$ cat src/rtl/phy_rx_s2p_align_if.sv
// Lane-side bundle for the receive serial-to-parallel aligner: the serial
// bit in, and the recovered byte, its qualifier, the boundary strobe and
// the lock indication out.
interface phy_rx_s2p_align_if;
  logic       data_in;
  logic [7:0] data_out;
  logic       valid_out;
  logic       byte_strobe;
  logic       active;

  // Serial source / byte consumer side
  modport master (
    output data_in,
    input  data_out,
    input  valid_out,
    input  byte_strobe,
    input  active
  );

  // Aligner side
  modport slave (
    input  data_in,
    output data_out,
    output valid_out,
    output byte_strobe,
    output active
  );
endinterface

$ cat src/rtl/phy_rx_s2p_align.sv
// Receive-side serial-to-parallel converter for one PHY lane. Bits arrive
// MSB first at clk32f; the aligner hunts for the COM symbol bit by bit,
// confirms ALIGN_COUNT consecutive COMs on a fixed byte phase, and then
// emits one byte per eight clocks, flagging non-COM bytes as valid.
module phy_rx_s2p_align #(
  parameter logic [7:0] COM         = 8'hBC,
  parameter int         ALIGN_COUNT = 4
) (
  input logic             clk32f,
  input logic             reset,
  phy_rx_s2p_align_if.slave rx
);

  typedef enum logic [1:0] {
    SEARCH   = 2'd0,
    ALIGNING = 2'd1,
    ACTIVE   = 2'd2
  } state_t;

  localparam logic [3:0] LOCK_CNT = 4'(ALIGN_COUNT);

  state_t     state;
  state_t     state_nx;
  logic [7:0] sr;
  logic [7:0] cand;
  logic [2:0] bit_cnt;
  logic [2:0] bit_cnt_nx;
  logic [3:0] com_cnt;
  logic [3:0] com_cnt_nx;
  logic [3:0] com_cnt_inc;
  logic [7:0] data_q;
  logic [7:0] data_nx;
  logic       valid_q;
  logic       valid_nx;
  logic       strobe_q;
  logic       strobe_nx;
  logic       boundary;
  logic       is_com;

  // The byte that ends with the bit being sampled on this edge; every
  // comparison and every output byte is taken from this window so that a
  // byte is recognised on the same edge that samples its LSB.
  assign cand        = {sr[6:0], rx.data_in};
  assign is_com      = (cand == COM);
  assign boundary    = (bit_cnt == 3'd7);
  assign com_cnt_inc = com_cnt + 4'd1;

  // Free-running shift register, independent of alignment state.
  always_ff @(posedge clk32f or negedge reset) begin
    if (!reset) begin
      sr <= 8'h00;
    end else begin
      sr <= cand;
    end
  end

  // State, byte-phase counter, COM counter and held output registers.
  always_ff @(posedge clk32f or negedge reset) begin
    if (!reset) begin
      state    <= SEARCH;
      bit_cnt  <= 3'd0;
      com_cnt  <= 4'd0;
      data_q   <= 8'h00;
      valid_q  <= 1'b0;
      strobe_q <= 1'b0;
    end else begin
      state    <= state_nx;
      bit_cnt  <= bit_cnt_nx;
      com_cnt  <= com_cnt_nx;
      data_q   <= data_nx;
      valid_q  <= valid_nx;
      strobe_q <= strobe_nx;
    end
  end

  // Alignment FSM: sliding search, phase-locked confirmation, then byte
  // delivery. Once locked, only reset can drop the lane out of ACTIVE, so a
  // COM pattern straddling two bytes never disturbs the byte phase.
  always_comb begin
    state_nx   = state;
    bit_cnt_nx = bit_cnt;
    com_cnt_nx = com_cnt;
    data_nx    = data_q;
    valid_nx   = valid_q;
    strobe_nx  = 1'b0;

    case (state)
      SEARCH: begin
        bit_cnt_nx = 3'd0;
        com_cnt_nx = 4'd0;
        if (is_com) begin
          com_cnt_nx = 4'd1;
          state_nx   = ALIGNING;
        end
      end

      ALIGNING: begin
        bit_cnt_nx = bit_cnt + 3'd1;
        if (boundary) begin
          if (is_com) begin
            com_cnt_nx = com_cnt_inc;
            if (com_cnt_inc == LOCK_CNT) begin
              state_nx = ACTIVE;
            end
          end else begin
            state_nx   = SEARCH;
            com_cnt_nx = 4'd0;
            bit_cnt_nx = 3'd0;
          end
        end
      end

      ACTIVE: begin
        bit_cnt_nx = bit_cnt + 3'd1;
        if (boundary) begin
          data_nx   = cand;
          valid_nx  = !is_com;
          strobe_nx = 1'b1;
        end
      end

      default: begin
        state_nx   = SEARCH;
        bit_cnt_nx = 3'd0;
        com_cnt_nx = 4'd0;
      end
    endcase
  end

  assign rx.data_out    = data_q;
  assign rx.valid_out   = valid_q;
  assign rx.byte_strobe = strobe_q;
  assign rx.active      = (state == ACTIVE);

endmodule

$ cat src/flat_wrapper.sv
// flat-port wrapper written by rule: the top's interface ports become plain ports
module phy_rx_s2p_align_flat 
#(
  parameter logic [7:0] COM         = 8'hBC,
  parameter int         ALIGN_COUNT = 4
)
  (clk32f, reset, rx_data_in, rx_data_out, rx_valid_out, rx_byte_strobe, rx_active);
  phy_rx_s2p_align_if rx_i ();
  input logic clk32f;
  input logic reset;
  input wire logic [$bits(rx_i.data_in)-1:0] rx_data_in;
  output wire logic [$bits(rx_i.data_out)-1:0] rx_data_out;
  output wire logic [$bits(rx_i.valid_out)-1:0] rx_valid_out;
  output wire logic [$bits(rx_i.byte_strobe)-1:0] rx_byte_strobe;
  output wire logic [$bits(rx_i.active)-1:0] rx_active;
  assign rx_i.data_in = rx_data_in;
  assign rx_data_out = rx_i.data_out;
  assign rx_valid_out = rx_i.valid_out;
  assign rx_byte_strobe = rx_i.byte_strobe;
  assign rx_active = rx_i.active;
  phy_rx_s2p_align #(.COM(COM), .ALIGN_COUNT(ALIGN_COUNT)) u_core (.clk32f(clk32f), .reset(reset), .rx(rx_i));
endmodule
$ cat config.mk
export PLATFORM = asap7
export DESIGN_NAME = phy_rx_s2p_align_flat
export DESIGN_NICKNAME = d
export VERILOG_FILES = /design/src/rtl/phy_rx_s2p_align_if.sv /design/src/rtl/phy_rx_s2p_align.sv /design/src/flat_wrapper.sv
export SDC_FILE = /design/constraint.sdc
export NUM_CORES = 1
export LEC_CHECK = 0
export BUFFER_PORTS_ARGS = -buffer_cell BUFx3_ASAP7_75t_R
export CORE_MARGIN = 3
export CORE_UTILIZATION = 50
export CORNER = BC
export DETAILED_ROUTE_END_ITERATION = 6
export GPL_TIMING_DRIVEN = 1
export HOLD_SLACK_MARGIN = 3.0
export PLACE_DENSITY = 0.71
export SLEW_MARGIN = 0
export SYNTH_ARGS = -nofsm -noshare
export SYNTH_HDL_FRONTEND = slang
export SYNTH_SLANG_ARGS = --single-unit
$ cat constraint.sdc
# times in ps, capacitances in fF
create_clock -name clk32f -period 210 [get_ports clk32f]
set_input_delay 0 -clock clk32f [delete_from_list [all_inputs] [get_ports clk32f]]
set_output_delay 0 -clock clk32f [all_outputs]
set_load 2 [all_outputs]
## Word level (Yosys, flattened, before mapping)

Cells that the tools add are included.

- Flip-flop bits (word level): 26
- Input bits: 3
- Output and inout bits: 11
- Word-level logic and storage cells: 37

- Add/sub/neg operators: 2
- Equality and inequality tests: 8
- Muxes and demuxes: 14
- Bitwise logic cells: 1
- Reductions and logical operators: 5

Operator list:

| cell | number |
|---|---|
| $pmux 4 s3 | 1 |
| $eq 8x8->1 const B | 1 |
| $mux 2 | 4 |
| $mux 4 | 2 |
| $mux 3 | 2 |
| $pmux 2 s3 | 1 |
| $pmux 3 s2 | 1 |
| $add 4x1->4 const B | 1 |
| $eq 4x3->1 const B | 1 |
| $ne 2x1->1 const B | 2 |
| $reduce_and 2->1 | 2 |
| $reduce_and 4->1 | 1 |
| $add 3x1->3 const B | 1 |
| $eq 3x3->1 const B | 1 |
| $mux 1 | 3 |
| $ne 3x3->1 const B | 1 |
| $eq 2x1->1 const B | 1 |
| $eq 2x2->1 const B | 1 |
| $logic_not 2->1 | 1 |
| $logic_not 1->1 | 1 |
| $not 1->1 | 1 |

## Longest topological paths before layout

- Depth in word-level cells: 6
- Mapped depth: 6
- Gate-level depth less buffers: 4

## Least setup slack after synthesis

Ideal clock, no wire load.

- Kind: register to register
- Start: register u_core.state[0]
- End: register u_core.com_cnt[2]
- Library setup time: 14.8 ps
- Arrival time: 159.2 ps
- Required time: 195.2 ps
- Slack: 36.1 ps
- Cell stages (with the launch flop): 6
- Buffers on the path: 1
- Period minus slack after synthesis: 173.9 ps
- Cells stage by stage: DFFASRHQNx1 XOR2x2 OA31x2 BUFx6f OR2x2 OA211x2

- Word-level cells in the longest chain between the ends: 3
- Elaborated cells between the ends (all ways): 7
- Those cells by class: eq/ne: 3; mux: 1; bitwise: 1; reduce/logical: 2

RTL lines:

| what | RTL line | RTL |
|---|---|---|
| start, declared | phy_rx_s2p_align.sv:22 | `state_t state;` |
| start signal, assigned | phy_rx_s2p_align.sv:67 | `state <= state_nx;` |
| $eq 2x1->1 / $eq 2x2->1 (equally long branches) | phy_rx_s2p_align.sv:87 | `case (state)` |
| $ne 2x1->1 (no line) / $not 1->1 (equally long branches) | -- |  |
| $reduce_and 2->1 (no line) | -- |  |
| end signal, assigned | phy_rx_s2p_align.sv:69 | `com_cnt <= com_cnt_nx;` |
| end, declared | phy_rx_s2p_align.sv:28 | `logic [3:0] com_cnt;` |

Parallel ways exist; a longest one is shown, timed or not.
A chain may end at the register's enable or synchronous reset.

## Worst setup path in the final report

- Start: register u_core.state[0]
- End: register u_core.com_cnt[1]

Same word-level chain as after synthesis.

==> flow_metrics.env <==
export IMPL_status="completed"
export IMPL_remaining_drc_errors=0
export IMPL_cp_endpoint="u_core.com_cnt[1]$_DFFE_PN0P_"
export IMPL_slew_headroom_pct=73.5
export IMPL_synth_ff_type="DFFASRHQNx1"
export IMPL_synth_top_cells_by_area="DFFASRHQNx1 (59%), INVx1 (5.5%), OA21x2 (5.5%)"
export IMPL_fp_dieArea_um2=138
export IMPL_cpMaxStageDelayCell="DFFASRHQNx1"
export IMPL_rrSetupSlack_ps=22
export IMPL_post_route_period_util_pct=89.5
export IMPL_n_antenna_cell=0
export IMPL_grt_pass1_vias=960
export IMPL_via_count=1009
export IMPL_hold_viol_final=0
export IMPL_cap_violations=0
export IMPL_fp_dieH_um=11.8
export IMPL_final_cells=191
export IMPL_nets=155
export IMPL_gp_congestion=0.475
export IMPL_setup_viol=0
export IMPL_core_area_um2=30.9
export IMPL_fp_dieW_um=11.8
export IMPL_drv_slew=0
export IMPL_critical_path_cell_count=4
export IMPL_crit_chain="XOR2x2 > OA31x2 > OR2x4 > OA211x2"
export IMPL_cts_made_buffers=3
export IMPL_ir_drop_mv=6.67
export IMPL_cts_root_buffer_cell="BUFx2"
export IMPL_wire_per_inst_um=1.41
export IMPL_cpPeakStageDelay_ps=61
export IMPL_fin_worst_skew_ps=3.63
export IMPL_ys_ff_latch=26
export IMPL_crit_path_start_kind="flip-flop"
export IMPL_drt_total_wl_um=269
export IMPL_io_buffers=13
export IMPL_r2r_start="u_core.state[0]$_DFFE_PN0P_"
export IMPL_ys_warn_count=1
export IMPL_boundaryPins=14
export IMPL_netlist_area_um2=16.6
export IMPL_firstDrtPassIters=2
export IMPL_r2r_end="u_core.com_cnt[1]$_DFFE_PN0P_"
export IMPL_rsz0062_at_grt="no"
export IMPL_synthCells=103
export IMPL_num_rows=20
export IMPL_async_reset_ff_share_pct=100
export IMPL_holdWs_ps=7.39
export IMPL_worst_ep_required_time_ps=238
export IMPL_grt_pass1_wl_um=440
export IMPL_grt_max_degree=27
export IMPL_power_density_nw_per_um2=11100
export IMPL_postCtsSetupBuffers=0
export IMPL_fill_cells=163
export IMPL_clock_latency_ps=38
export IMPL_p_leak_nw=9.52
export IMPL_power_w=0.000230
export IMPL_fmax_mhz=5320
export IMPL_synth_top_area_share_pct=59.2
export IMPL_netlist_top_cells_count="DFFASRHQNx1 (26), INVx1 (21), OA21x2 (9)"
export IMPL_via_per_inst=5.28
export IMPL_dp_hpwl_um=205
export IMPL_tns_ps=0
export IMPL_synth_top_cell_by_area="DFFASRHQNx1"
export IMPL_crit_fanout=12
export IMPL_drt_iter0_drc=33
export IMPL_critical_path_buf_inv_count=0
export IMPL_path_class="flip-flop to flip-flop"
export IMPL_cts_tree="done"
export IMPL_drive_gt1_share_pct=34.4
export IMPL_clk_transition_reported_paths_ps=32
export IMPL_grt_overflow_total=0
export IMPL_hold_class="primary input to flip-flop"
export IMPL_grt_usage_pct=2.45
export IMPL_arrival_ps=216
export IMPL_synth_most_common_cell="DFFASRHQNx1"
export IMPL_cts_sinks=26
export IMPL_layout_min_cycle_time_ps=188
export IMPL_startpoint="u_core.state[0]$_DFFE_PN0P_"
export IMPL_crit_path_end_kind="flip-flop"
export IMPL_cpLargestDelayFamily="flip-flops"
export IMPL_start_util_pct=53.8
export IMPL_dp_cells=179
export IMPL_yosysSeqAreaShare_pct=59.2
export IMPL_clockBufferDepth=2
export IMPL_ys_types=27
export IMPL_ant_nets=0
export IMPL_syn2layout_area_growth_pct=24.1
export IMPL_worst_pin_slew_ps=85.0
export IMPL_holdCritStartpoint="rx_data_in"
export IMPL_cts_max_level=1
export IMPL_r2r_cells=4
export IMPL_synth_avg_cell_area_um2=0.162
[cell type report]
type / instances / area, um2 / share of cell area (%)
Clock buffer: 3 / 0.219 / 1.06
Tap cell: 40 / 1.17 / 5.65
Sequential cell: 26 / 9.86 / 47.7
Clock inverter: 1 / 0.0729 / 0.353
Multi-Input combinational cell: 51 / 5.41 / 26.2
Timing Repair Buffer: 22 / 1.81 / 8.76
Tie cell: 26 / 1.14 / 5.51
Inverter: 22 / 0.977 / 4.73
[sequential cells by signal, indices dropped and copies added, names as in the netlist]
name	flops
u_core.rx.data_out	8
u_core.sr	7
u_core.com_cnt	4
u_core.bit_cnt	3
u_core.state	2
u_core.rx.byte_strobe	1
u_core.rx.valid_out	1
[metal layers]
| layer | vias to the layer above | global-route usage [%] | routed length [um] |
|---|---|---|---|
| M6 | 0 | 0 | 0 |
| M2 | 563 | 5.03 | 102 |
| M4 | 11 | 1.28 | 23 |
| M3 | 43 | 4.93 | 138 |
| M5 | 0 | 0.707 | 5 |
| M1 | 392 | - | - |
| M7 | - | 0 | 0 |
[how the worst min path moves through the flow]
| stage | slack (ps) | cells past startpoint | endpoint |
|---|---|---|---|
| floorplan | -17 | 0 | u_core.bit_cnt[0]$_DFF_PN0_ |
| global placement | 2 | 1 | u_core.sr[0]$_DFF_PN0_ |
| detailed placement | 2 | 1 | u_core.sr[0]$_DFF_PN0_ |
| CTS | 3 | 4 | u_core.com_cnt[1]$_DFFE_PN0P_ |
| global route | 6 | 5 | u_core.sr[0]$_DFF_PN0_ |
| finish | 7 | 5 | u_core.sr[0]$_DFF_PN0_ |
[worst register-to-register path, delay by kind of cell, from the launching register on]
kind,cells,stage delay (ps)
DFF,1,61
AOI/OAI and AO/OA,2,55
xor gates and xnor gates,1,36
and+or+nand+nor,1,27
[metrics by stage]
stage,worst slack [ps],cell area [um2],utilization [%]
after floorplan,36.1,17.7,-
after global placement,27.5,19.8,64.0
final,22.1,20.6,66.8
after global routing,16.5,20.6,66.8
after detailed placement,24.6,19.8,64.0
after CTS,21.5,20.6,66.6
[cell usage in the layout, fill, tap and decap left out]
master,synthesis,routed
AND2x2,3,3
AND3x1,3,3
AO21x1,1,1
AO32x1,1,1
AOI211x1,1,1
AOI21x1,1,1
BUFx2,0,11
BUFx3,1,14
DFFASRHQNx1,26,26
INVx1,21,21
INVx2,1,1
INVx3,0,1
NAND2x1,8,8
NOR2x1,2,2
NOR3x1,1,1
OA211x2,3,3
OA21x2,9,9
OA31x2,1,1
OAI21x1,3,3
OR2x2,3,3
OR2x4,3,3
OR3x1,3,3
OR3x2,1,1
OR4x1,1,1
OR5x1,1,1
TIEHIx1,1,26
XOR2x2,2,2
[power by group]
part	switching [W]	internal [W]	leakage, nW
Sequential	0.00000442	0.000120	2.73
Clock	0.0000568	0.0000225	0.179
Combinational	0.0000169	0.00000977	6.61
Total	0.0000780	0.000152	9.52
[what timing repair did]
action | 4_1_cts | 5_1_grt
hold buffers | 7 | 1
hold endpoints to repair | 28 | 3
gates resized for setup | 0 | 0
[cell families after synthesis]
family                 share of synthesized area [%]
AND/OR/NAND/NOR                                 16.6
flip-flops                                      59.2
buffers and inverters                           7.98
AO/OA/AOI/OAI                                   14.0
XOR/XNOR                                        1.93
other                                          0.263
Note: power is estimated with default switching activity, not from simulation.
